--- src/rtl/divu_hilo_unit.sv ---
// Multi-cycle restoring unsigned divider feeding the HI/LO register pair.
// One quotient bit per DIV_CODE edge; OPEN_CODE in DONE commits rem->HI, quo->LO.
module divu_hilo_unit #(
  parameter int          WIDTH     = 32,
  parameter logic [5:0]  DIV_CODE  = 6'b011011,
  parameter logic [5:0]  OPEN_CODE = 6'b111111
) (
  input  logic             i_clk,
  input  logic             i_rst_n,
  input  logic [5:0]       i_ctrl,
  input  logic [WIDTH-1:0] i_dividend,
  input  logic [WIDTH-1:0] i_divisor,
  output logic             o_busy,
  output logic             o_ready,
  output logic             o_hilo_we,
  output logic [WIDTH-1:0] o_hi,
  output logic [WIDTH-1:0] o_lo
);

  localparam int CW = $clog2(WIDTH);

  typedef enum logic [1:0] {IDLE, RUN, DONE} state_t;

  state_t           r_state, w_state_nxt;
  logic [WIDTH-1:0] r_rem, r_quo, r_dsr, r_hi, r_lo;
  logic [CW-1:0]    r_cnt;
  logic             r_hilo_we;

  logic             w_div, w_open;
  logic [WIDTH-1:0] w_rem_src, w_quo_src, w_dsr_src, w_t;
  logic [WIDTH:0]   w_diff;
  logic [WIDTH-1:0] w_rem_nxt, w_quo_nxt;

  assign w_div  = (i_ctrl == DIV_CODE);
  assign w_open = (i_ctrl == OPEN_CODE);

  // The start edge iterates straight from {0, dividend} so no load cycle is lost.
  assign w_rem_src = (r_state == IDLE) ? '0 : r_rem;
  assign w_quo_src = (r_state == IDLE) ? i_dividend : r_quo;
  assign w_dsr_src = (r_state == IDLE) ? i_divisor : r_dsr;

  // rem < 2^(k+1) after iteration k, so dropping rem[MSB] never loses a set bit.
  assign w_t       = {w_rem_src[WIDTH-2:0], w_quo_src[WIDTH-1]};
  assign w_diff    = {1'b0, w_t} - {1'b0, w_dsr_src};
  assign w_rem_nxt = w_diff[WIDTH] ? w_t : w_diff[WIDTH-1:0];
  assign w_quo_nxt = {w_quo_src[WIDTH-2:0], ~w_diff[WIDTH]};

  always_ff @(posedge i_clk or negedge i_rst_n) begin
    if (!i_rst_n) r_state <= IDLE;
    else          r_state <= w_state_nxt;
  end

  always_comb begin
    w_state_nxt = r_state;
    unique case (r_state)
      IDLE: if (w_div) w_state_nxt = RUN;
      RUN: begin
        if (!w_div)                             w_state_nxt = IDLE;
        else if (r_cnt == CW'(WIDTH - 1))       w_state_nxt = DONE;
      end
      DONE: if (!w_div) w_state_nxt = IDLE;
      default: w_state_nxt = IDLE;
    endcase
  end

  always_ff @(posedge i_clk or negedge i_rst_n) begin
    if (!i_rst_n) begin
      r_rem     <= '0;
      r_quo     <= '0;
      r_dsr     <= '0;
      r_cnt     <= '0;
      r_hi      <= '0;
      r_lo      <= '0;
      r_hilo_we <= 1'b0;
    end else begin
      r_hilo_we <= 1'b0;
      unique case (r_state)
        IDLE: if (w_div) begin
          r_dsr <= i_divisor;
          r_rem <= w_rem_nxt;
          r_quo <= w_quo_nxt;
          r_cnt <= CW'(1);
        end
        RUN: if (w_div) begin
          r_rem <= w_rem_nxt;
          r_quo <= w_quo_nxt;
          r_cnt <= r_cnt + 1'b1;
        end
        DONE: if (w_open) begin
          r_hi      <= r_rem;
          r_lo      <= r_quo;
          r_hilo_we <= 1'b1;
        end
        default: ;
      endcase
    end
  end

  assign o_busy    = (r_state == RUN);
  assign o_ready   = (r_state == DONE);
  assign o_hilo_we = r_hilo_we;
  assign o_hi      = r_hi;
  assign o_lo      = r_lo;

endmodule

--- config.mk ---
export PLATFORM = asap7
export DESIGN_NAME = divu_hilo_unit
export DESIGN_NICKNAME = d
export VERILOG_FILES = /design/src/rtl/divu_hilo_unit.sv
export SDC_FILE = /design/constraint.sdc
export NUM_CORES = 1
export LEC_CHECK = 0
export ABC_AREA = 1
export BUFFER_PORTS_ARGS = -buffer_cell BUFx2_ASAP7_75t_R
export CAP_MARGIN = 10
export CORE_ASPECT_RATIO = 1.1
export CORE_MARGIN = 1
export CORE_UTILIZATION = 25
export CORNER = TC
export DETAILED_ROUTE_END_ITERATION = 6
export MAX_ROUTING_LAYER = M5
export PLACE_DENSITY_LB_ADDON = 0.05
export SLEW_MARGIN = 5
export SYNTH_ARGS = -nofsm -noshare
export SYNTH_HDL_FRONTEND = slang
export SYNTH_SLANG_ARGS = --single-unit
--- constraint.sdc ---
# times in ps, capacitances in fF
create_clock -name i_clk -period 535 [get_ports i_clk]
set_clock_uncertainty 5 [all_clocks]
set_input_delay 26.75 -clock i_clk [delete_from_list [all_inputs] [get_ports i_clk]]
set_output_delay 26.75 -clock i_clk [all_outputs]
set_load 5 [all_outputs]
Word level (Yosys, flattened, before mapping)
Index checks and enable logic that the tools add are counted.

Bits in registers: 168. Input port bits: 72. Output and inout port bits: 67. Word-level logic and storage cells: 42.

Add/subtract/negate cells: 2. Equal/unequal tests: 9. Multiplexer cells: 14. Bitwise gates (word level): 1. Reduce and logical (&&, ||, !) cells: 8.

Operators with widths (number): 2-to-1 mux 32 bit (3); subtractor 32 x 32 -> 33 bit (1); 2-to-1 mux 31 bit (1); 2-to-1 mux 5 bit (2); case mux 5 bit (2 select lines) (1); 2-to-1 mux 2 bit (4); equality test 6 x 5 -> 1 bit, second input constant (1); equality test 6 bit, second input constant (1); case mux 2 bit (3 select lines) (1); AND reduction 2 bit (3); AND reduction 3 bit (2); adder 5 x 1 -> 5 bit, second input constant (1); equality test 5 bit, second input constant (1); != test 2 bit, second input constant (2); != test 3 x 2 -> 1 bit, second input constant (1); equality test 2 x 1 -> 1 bit, second input constant (1); equality test 2 bit, second input constant (1); logical NOT 2 bit (1); 2-to-1 mux 1 bit (2); != test 2 x 1 -> 1 bit, second input constant (1); nonzero test 2 bit (1); OR reduction 2 bit (1); NOT 1 bit (1).

Depth between registers and ports, before layout
Gate-level depths: netlist (run 1).

Depth after elaboration: 4. Depth in mapped cells: 16. Mapped depth without buffers: 14.

Worst setup path before layout (run 1)
Ideal clock, no wire load.

Kind: register -> register. From: register r_state[0]. To: register r_rem[12]. Library setup time: 24.3 ps. Arrival: 391.6 ps. Slack: 114.1 ps. Cell stages (with the launch flop): 17. Cells stage by stage: DFFASRHQNx1 > BUFx6f > AND2x4 > BUFx6f > NOR2x2 > NAND2x1 > OAI21x1 > NOR2x1 > NAND2x1 > NOR2x1 > AND2x2 > INVx2 > OAI21x1 > BUFx6f > BUFx6f > NOR2x1 > OAI21x1.

Word-level cells in the longest chain between the ends: 4. Elaborated cells between the ends (all ways): 9. Classes of those cells: 1 x add/sub; 1 x eq/ne; 4 x mux; 3 x reduce/logical.

RTL lines: start, declared (line 24) `state_t r_state, w_state_nxt;`; start signal, assigned (line 50) `else r_state <= w_state_nxt;`; logical NOT 2 bit; 2-to-1 mux 32 bit, or another cell as far along (line 39) `assign w_quo_src = (r_state == IDLE) ? i_dividend : r_quo;`; subtractor 32 x 32 -> 33 bit (line 44) `assign w_diff = {1'b0, w_t} - {1'b0, w_dsr_src};`; 2-to-1 mux 32 bit (line 45) `assign w_rem_nxt = w_diff[WIDTH] ? w_t : w_diff[WIDTH-1:0];`; end signal, assigned (line 80) `r_rem <= w_rem_nxt;`; end signal, assigned (line 85) `r_rem <= w_rem_nxt;`; end, declared (line 25) `logic [WIDTH-1:0] r_rem, r_quo, r_dsr, r_hi, r_lo;`.

Parallel ways exist; a longest one is shown, timed or not. A chain may end at the register's enable or synchronous reset.

Worst setup path after layout (run 1)
From: register r_state[1]. To: register r_rem[9].

Same word-level chain as after synthesis.

==> results of run 1 <==
-- final cells by class --
class / count / area, um^2
Sequential cell: 168 / 63.7
Clock inverter: 15 / 3.38
Timing Repair Buffer: 347 / 27.0
Tap cell: 256 / 7.46
Multi-Input combinational cell: 930 / 95.9
Fill cell: 3537 / 473
Clock buffer: 17 / 5.31
Inverter: 191 / 8.47
Tie cell: 168 / 7.35
-- flip-flops by register name, summed over array words and instances, names as in the netlist --
name       count
r_cnt          5
r_dsr         32
o_lo          32
r_state        2
o_hi          32
o_hilo_we      1
r_quo         32
r_rem         32
-- metal layers --
metal  up-vias  wire length, um  GRT usage, %
M7           -                0             -
M6           0                0             -
M5           0              102          1.81
M4          95              195          1.50
M3         370             2580          16.4
M2        7581             2150          17.6
M1        5173                -             -
-- cell usage in the layout, fill, tap and decap left out, drive strengths merged, types with 4 or more instances in the layout --
| cell | synthesis | layout |
|---|---|---|
| BUF | 64 | 364 |
| NOR2 | 225 | 225 |
| INV | 191 | 198 |
| OAI21 | 173 | 173 |
| DFFASRHQN | 168 | 168 |
| TIEHI | 1 | 168 |
| NAND2 | 143 | 143 |
| AOI21 | 139 | 139 |
| AO21 | 86 | 86 |
| AND3 | 39 | 39 |
| OA211 | 32 | 32 |
| AOI22 | 23 | 23 |
| AND2 | 19 | 19 |
| NAND3 | 16 | 16 |
| XOR2 | 11 | 11 |
| CKINVDC | 0 | 8 |
| OA21 | 7 | 7 |
| OR3 | 5 | 5 |
| XNOR2 | 4 | 4 |
-- power groups by stage --
| stage | logic, mW | registers, mW | clock network [mW] |
|---|---|---|---|
| 2_1_floorplan | 0.0992 | 0.353 | 0 |
| 6_report | 0.153 | 0.352 | 0.432 |
| 5_1_grt | 0.164 | 0.354 | 0.456 |
| 3_5_place_dp | 0.132 | 0.359 | 0 |
| 4_1_cts | 0.155 | 0.352 | 0.443 |
| 3_3_place_gp | 0.132 | 0.358 | 0 |
-- stage by stage --
step                hold WS (ps)  power (mW)  instance area, um^2  setup slack [ps]
floorplan                  0.587       0.452                  181               114
global placement            38.1       0.490                  199              48.3
detailed placement          36.2       0.490                  199              38.4
CTS                        0.246       0.951                  218              41.7
global route                1.52       0.974                  218              19.6
finish                      5.20       0.938                  218              38.7
-- critical path, cell delays in order, from the launching register on --
cell and delay (ps):
DFFASRHQNx1 62, BUFx3 27, AND2x4 44, BUFx3 41, NOR2x1 22, OAI21x1 32
NOR2x2 26, AND2x2 32, INVx2 13, OAI21x1 13, AOI21x1 22, OAI21x1 23
BUFx6f 39, AND2x2 36, OAI22x1 12
-- cell families (layout without fill, tap and decap cells) --
kind of cell / Yosys count / after routing
compound gates: 463 / 463
simple gates: 452 / 452
buf+inv: 255 / 570
flops: 168 / 168
xor+xnor: 15 / 15
other cells: 1 / 168
-- cells in the mapped netlist --
master	instances
BUFx6f	13
DFFASRHQNx1	168
INVx1	188
OAI22x1	2
NAND3x1	16
AOI21x1	139
INVx3	1
OR2x2	2
AOI22x1	23
BUFx4f	3
NOR2x2	4
OA21x2	7
OA211x2	32
BUFx2	42
NOR3x1	2
AND2x4	1
OAI21x1	173
NAND2x1	141
XNOR2x2	4
AND2x2	18
AND3x1	39
AOI211x1	1
XOR2x2	11
OR3x1	5
TIEHIx1	1
BUFx3	6
OR5x1	1
NAND2x2	2
NOR2x1	221
AO21x1	86
INVx2	2
-- worst max-delay path by stage --
stage | end | slack [ps]
after global routing | r_rem[9] | 20
after CTS | r_rem[9] | 42
after floorplan | r_rem[12] | 114
after global placement | r_rem[16] | 48
after detailed placement | r_rem[16] | 38
final | r_rem[9] | 39
==> impl_results.md, run 1 <==
* Max-Cap Viols at 0
* Reg-to-reg setup timing slack at around 39 ps
* Non-Filler Instances at between 2000 and 2500
* CTS tree: done
* CP arrival at 547 ps
* Share of post-route cells with drive strength above 1 at roughly a quarter
* WL final at ~5.0 mm
* CTS clk-pin slew, worst paths at 18 ps
* Synthesized-area fraction occupied by adder cells at 0%
* # diodes at 0
* Fin crit period at approximately 500 ps
* Ys Warns at 1
* Clock Tree Buf Depth at 2
* Io pins at around 140
* Psw at approximately 0.32 mW
* Area leader, netlist: DFFASRHQNx1
* Status: completed
* Post-layout util at 31.6%
* XOR/XNOR Fraction of Synth Area at between 1 and 1.5%
* Post-DR wirelength/cell at roughly 2.4 um
* GRT Resource Usage Total at 10.0%
* DRC errors left at 0
* Gr ovfl total at 0
* Nets at approximately 1900
* Core area at just under 700 um^2
* Number of library cell types mapped by synthesis at 31
* Full die area at 805 um^2
* Hold_sp: i_divisor[24]
* DR vias at ~13000
* Ranking of synthesized cells by area: DFFASRHQNx1 (37%), OAI21x1 (12%), NOR2x1 (11%), AOI21x1 (9.3%), NAND2x1 (7.1%)
* Total CTS buffers at 17
* FF-to-FF End: r_rem[9]
* RSZ-0062 raised after global routing: false
* Slew headroom at 33.5%
* Register share of total power at 37.5%
* Setup Crit Path Kind: flip-flop to flip-flop
* Area Overhead vs Synth at 25.7%
* Compound-gate portion of the synthesized area at 30.0%
* Final Max Slew Viols at 0
* CTS root buffer: BUFx8
* Chip Width at about 27 um
* Flops & latches, synth at 168
* GP Congestion at approximately 0.61
* Main combinational cell family by area after synthesis: compound AO/OA/AOI/OAI gates
* Largest net degree at the start of global routing at 74
* Critical path origin: r_state[1]
* Pleak at ~170 nW
* Fin. Hold Viols at 0
* First-pass GRT wire length at 7.57 mm
* Initial Utilization at about a quarter
* Setup Fix Bufs, Post-CTS at 0
* WP data required at around 600 ps
* Startpoint Class: flip-flop
* DIE HEIGHT at 29.7 um
* Worst-case reg-to-reg path depth at 14
* Setup TNS at 0 ps
* Count of final setup violators at 0
* Slew @ Worst Pin at 213 ps
* Post-DP HPWL at around 3.8 mm
* Reg2reg start: r_state[1]
* Simple-gate share of the synthesized area at roughly a quarter
* Placed cells at 1907
* Clock power frac at between 40% and 50%
* HP Class: primary input to flip-flop
* Worst Hold Depth at 5
* Via density at between 6 and 7
* CTS H-Tree Depth at 4
* FP Rows at 102
* Peak supply drop at ~0.0020 V
* Number of DRC markers in iteration 0 at 208
* Internal power at 0.613 mW
* Sequential-to-total area share from yosys stat at between 30% and 40%
* Pwr/cell area at 4290 nW/um^2
* Fmax at around 2000 MHz
* Worst setup EP type: flip-flop
* First-pass DRT Iterations at 4
* Post-route ant nets at 0
* Period utilization at 92.8%
* Synthesized area at between 150 and 200 um^2
* Hold path endpoint: r_dsr[24]
* Top cell type's share of synthesized area at 36.6%
* Avg Cell Area, Syn at 0.128 um^2
* Crit path max fanout at 31
* Cts hold-fix bufs at around 150
* Number of buffers added on ports at approximately 140
* Clock sink count at 168
* Clk Latency, worst-skew pair at ~86 ps
* Sw Share at between 30% and 40%
* Vias in the first global route at about 13000
* Gate power share at 16.4%
* Post-Syn Instances at about 1400
Note: power is estimated with default switching activity, not from simulation.
==> run 2, diff against run 1 <==
- REMOVE_ABC_BUFFERS: unset -> 1
==> run 2 against run 1 <==
Non-clock buffer count is 18 lower. Sequential share of layout area rose by 0.38 points. Hold slack better by 1.6 ps. Wire length increased by 1.8%. Setup slack got worse by 4.5 ps. Combinational power barely moved. Clock-buffer cell count is 2 higher. Flip-flop and latch count unchanged. Clock power is 3% lower. Sequential power is essentially flat. Die area is the same.
==> impl_results.md, run 2 (synthesized netlist as in run 1, its figures left out) <==
* Status: completed
* Number of buffers added on ports at approximately 140
* HP Class: primary input to flip-flop
* Clock Tree Buf Depth at 2
* Setup Crit Path Kind: flip-flop to flip-flop
* Post-layout util at between 30% and 40%
* Total CTS buffers at 17
* Final instance area at around 220 um^2
* Slew @ Worst Pin at 213 ps
* Setup Fix Bufs, Post-CTS at 0
* GP Congestion at approximately 0.63
* RSZ-0062 raised after global routing: false
* Count of final setup violators at 0
* FP Rows at between 100 and 150
* Clk Latency, worst-skew pair at 84 ps
* Power Total at a little over 0.9 mW
* Most frequent cells in the layout: BUFx2 (287), NOR2x1 (221), INVx1 (186), OAI21x1 (173)
* Dpl cell area at between 150 and 200 um^2
* Pwr/cell area at ~4300 nW/um^2
* Area Overhead vs Synth at 24.1%
* Post-DR wirelength/cell at around 2.5 um
* CTS clk-pin slew, worst paths at ~16 ps
* Wire length on M2 at between 2 and 2.5 mm
* Worst path slowest cell: DFFASRHQNx1
* Post-route ant nets at 0
* CTS tree: done
* Largest delay share family, worst path: simple AND/OR/NAND/NOR gates
* Io pins at approximately 140
* M3 Routed Length at between 2 and 3 mm
* Final Max Slew Viols at 0
* Max-Cap Viols at 0
* Initial Utilization at between 20% and 30%
* Number of DRC markers in iteration 0 at between 200 and 300
* Peak supply drop at approximately 0.0022 V
* M4 WL post-DR at 218 um
* Pleak at 170 nW
* Full die area at approximately 800 um^2
* Post-DP HPWL at 3.75 mm
* First-pass GRT wire length at approximately 7.6 mm
* WP data required at slightly below 600 ps
* # diodes at 0
* CTS H-Tree Depth at 4
* Non-Filler Instances at 2072
* Cts hold-fix bufs at ~150
* DIE HEIGHT at 29.7 um
* Startpoint Class: flip-flop
* CTS root buffer: BUFx8
* Crit path max fanout at 33
* Filler Cell Count at about 3500
* Share of post-route cells with drive strength above 1 at 24.5%
* Placed cells at between 1500 and 2000
* Nets at ~1900
* First-pass DRT Iterations at 3
* WL final at about 5.1 mm
* DRC errors left at 0
* Period utilization at between 90% and 100%
* Fmax at about 2000 MHz
* Core area at around 700 um^2
* Worst setup EP type: flip-flop
* Gr ovfl total at 0
* Fin crit period at ~500 ps
* Via density at ~6.4
* Placement Setup Slack at 40.7 ps
* Commonest non-fill, non-tap cell in the layout: BUFx2
* Fin. Hold Viols at 0
* Buf+Inv Stages, Crit Path at 3
* CP arrival at 549 ps
* Vias in the first global route at 12500
* Fin worst setup slack at approximately 34 ps
* Chip Width at about 27 um
* DR vias at about 13000
* Worst path cell trace: BUFx3 -> AOI21x1 -> NAND2x1 -> OAI21x1 -> NOR2x1 -> NAND2x1 -> NOR2x1 -> AND2x2 -> INVx2 -> OAI21x1 -> BUFx6f -> AND2x2 -> OAI22x1
* GRT Resource Usage Total at 10.1%
* Largest net degree at the start of global routing at 77
* Largest stage delay, worst path at between 70 and 80 ps
* Clock sink count at roughly 170
* Slew headroom at 33.4%
[run 2: cell types whose count changed in the layout (fill, tap and decap cells not counted), sizes merged]
cell | previous run | this run
INV | 198 | 199
CKINVDC | 8 | 3
BUF | 364 | 348
[run 2: where the power goes]
part,switching (mW),internal [mW]
Sequential,0.0424,0.310
Combinational,0.0824,0.0698
Clock,0.182,0.237
Total,0.307,0.617
[run 2: final timing paths]
kind,slack [ps],depth (start not counted),end,from
min,7,5,r_dsr[31],i_divisor[31]
min in group asynchronous,17,5,o_lo[21],i_rst_n
min reg2reg,57,1,r_dsr[30],r_dsr[30]
max reg2reg,34,13,r_rem[9],r_state[0]
max,34,13,r_rem[9],r_state[0]
max in group asynchronous,431,5,r_rem[9],i_rst_n
[run 2: worst register-to-register path: stages (launching register included)]
cell         delay, ps
DFFASRHQNx1         78
BUFx3               52
AOI21x1             38
NAND2x1             27
OAI21x1             28
NOR2x1              37
NAND2x1             33
NOR2x1              24
AND2x2              28
INVx2                9
OAI21x1             17
BUFx6f              38
AND2x2              47
OAI22x1             12
[run 2: cell type report]
class	count	area, um^2	area share, %
multi-input cells	930	95.9	44.5
repair buffers	329	25.4	11.8
clock buffers	19	5.69	2.64
tie cells	168	7.35	3.41
well taps	256	7.46	3.46
clock inverters	11	1.74	0.804
inverters	191	8.47	3.93
flip-flops and latches	168	63.7	29.5
[run 2: per-layer routing]
layer,track usage (%),vias up,part of all wire [%]
M3,15.8,376,50
M6,-,0,0
M4,1.61,76,4.3
M7,-,-,0
M1,-,5135,-
M2,18.8,7691,44
M5,1.51,0,1.6
[run 2: stage by stage]
| step | setup TNS (ps) | hold slack [ps] |
|---|---|---|
| 4_1_cts | 0 | 0.114 |
| 3_5_place_dp | 0 | 50.3 |
| 5_1_grt | 0 | 2.77 |
| 2_1_floorplan | -49153 | 0.587 |
| 3_3_place_gp | 0 | 49.5 |
| 6_report | 0 | 6.81 |
==> run 3, diff against run 2 <==
- BUFFER_PORTS_ARGS: -buffer_cell BUFx2_ASAP7_75t_R -> -buffer_cell BUFx3_ASAP7_75t_R
- REMOVE_ABC_BUFFERS: 1 -> unset
==> run 3 against run 2 <==
Via count fell by 0.52%. Die area stayed put. Non-clock buffer count grew 12. Critical endpoint is now r_rem[16].
==> impl_results.md, run 3 (synthesized netlist as in run 1, its figures left out) <==
* Fmax at just over 2000 MHz
* Clock sink count at 168
* Filler Cell Count at between 3000 and 4000
* Worst-case reg-to-reg path depth at 13
* Power Total at 0.953 mW
* CTS clk-pin slew, worst paths at 16 ps
* HP Class: primary input to flip-flop
* Dpl cell area at about 200 um^2
* Largest stage delay, worst path at roughly 80 ps
* Via density at roughly 6.3
* Vias in the first global route at roughly 13000
* Core area at slightly below 700 um^2
* Pwr/cell area at roughly 4300 nW/um^2
* Pleak at around 180 nW
* Io pins at between 100 and 150
* Worst path cell trace: AND2x4 -> BUFx6f -> NOR2x1 -> OAI21x1 -> NOR2x1 -> NAND2x1 -> NOR2x1 -> AND2x2 -> INVx2 -> OAI21x1 -> INVx3 -> NOR2x1 -> OAI21x1
* Chip Width at between 20 and 30 um
* FP Rows at about 100
* M4 WL post-DR at 194 um
* GRT Resource Usage Total at 9.91%
* M3 Routed Length at ~2.6 mm
* WL final at ~5.0 mm
* Final Max Slew Viols at 0
* M3 Track Usage GR at ~16%
* Non-Filler Instances at around 2100
* Reg-to-reg setup timing slack at around 43 ps
* Number of DRC markers in iteration 0 at roughly 220
* RSZ-0062 raised after global routing: false
* Clk Latency, worst-skew pair at roughly 86 ps
* Total CTS buffers at 17
* Final instance area at around 220 um^2
* Count of final setup violators at 0
* Initial Utilization at ~25%
* GP Congestion at approximately 0.62
* GR Util M2 at roughly 18%
* Placed cells at roughly 1900
* Crit path max fanout at 18
* Peak supply drop at roughly 0.0023 V
* Post-DR wirelength/cell at 2.39 um
* Gr ovfl total at 0
* Nets at around 1900
* Worst path slowest cell: DFFASRHQNx1
* Full die area at 805 um^2
* Clock Tree Buf Depth at 2
* Critical path origin: r_state[1]
* CTS root buffer: BUFx8
* Number of buffers added on ports at about 140
* Setup Crit Path Kind: flip-flop to flip-flop
* Area Overhead vs Synth at 26.8%
* Fin. Hold Viols at 0
* Most frequent CP cell: NOR2x1
* Most frequent cells in the layout: NOR2x1 (221), INVx1 (186), OAI21x1 (173), BUFx3 (171)
* Max-Cap Viols at 0
* Setup Fix Bufs, Post-CTS at 0
* Slew headroom at between 40% and 50%
* Setup TNS at 0 ps
* Startpoint Class: flip-flop
* Worst setup EP type: flip-flop
* Share of post-route cells with drive strength above 1 at approximately a quarter
* Fin crit period at between 400 and 500 ps
* GR peak layer: M2
* # diodes at 0
* DIE HEIGHT at about 30 um
* Crit path to: r_rem[16]
* Post-route ant nets at 0
* Post-DP HPWL at approximately 3.8 mm
* Largest net degree at the start of global routing at 60
* WHS at 4.25 ps
* CTS H-Tree Depth at 4
* WP data required at 591 ps
* Cts hold-fix bufs at roughly 160
* DR vias at between 10000 and 15000
* Reg2reg start: r_state[1]
* First-pass DRT Iterations at 4
* Wire length on M2 at about 2.1 mm
* First-pass GRT wire length at roughly 7.5 mm
* CTS tree: done
* Slew @ Worst Pin at 187 ps
* Commonest non-fill, non-tap cell in the layout: NOR2x1
* GR Util M4 at 1.63%
* CP arrival at roughly 550 ps
* DRC errors left at 0
* FF-to-FF End: r_rem[16]
* Status: completed
* Period utilization at 91.9%
==> run 3: cell count changes in the layout (fill, tap and decap cells not counted), moves of 2 or more <==
cell and delta:
BUFx2 -132, BUFx3 +142, CKINVDCx10 +3, CKINVDCx8 +2, INVx3 -3, INVx8 +2
==> run 3: metrics by stage <==
stage / util [%] / setup WS (ps)
final: 31.9 / 43.1
after global routing: 31.9 / 19.9
after CTS: 31.9 / 43.8
after detailed placement: 28.9 / 39.3
after global placement: 28.9 / 42.6
after floorplan: - / 114
==> run 3: metal layers <==
metal / part of all wire, % / vias up
M7: 0 / -
M6: 0 / 0
M5: 1.9 / 0
M4: 3.9 / 96
M3: 51 / 366
M2: 43 / 7586
M1: - / 5161
==> run 3: worst min-delay path by stage <==
stage / start / slack (ps) / to / cells after the start
after floorplan: i_rst_n / 0.6 / o_hi[0] / 0
after global placement: i_rst_n / 38 / o_lo[23] / 1
after detailed placement: i_rst_n / 38 / o_lo[23] / 1
after CTS: i_divisor[28] / 0.4 / r_dsr[28] / 5
after global routing: i_divisor[22] / 2 / r_dsr[22] / 5
final: i_divisor[28] / 4 / r_dsr[28] / 5
==> run 3: cell type report <==
type | count | area (um^2) | share of cell area (%)
flip-flops and latches | 168 | 63.7 | 28.9
repair buffers | 341 | 28.8 | 13.1
tie cells | 168 | 7.35 | 3.33
multi-input cells | 930 | 95.9 | 43.5
clock buffers | 17 | 5.31 | 2.41
well taps | 256 | 7.46 | 3.39
inverters | 191 | 8.47 | 3.84
clock inverters | 15 | 3.51 | 1.59
==> run 3: where the power goes <==
part / leakage, nW / internal, mW / switching [mW]
clock: 11.2 / 0.236 / 0.207
sequential: 27.4 / 0.309 / 0.0424
combinational: 141 / 0.0743 / 0.0831
total: 180 / 0.620 / 0.333
==> run 3: worst max-delay path, delay by kind of cell, from the launching register on <==
| kind | cells | cell delay [ps] |
|---|---|---|
| AND/OR/NAND/NOR | 7 | 208 |
| buffers and inverters | 3 | 92 |
| AO/OA/AOI/OAI | 3 | 65 |
| flip-flops | 1 | 78 |
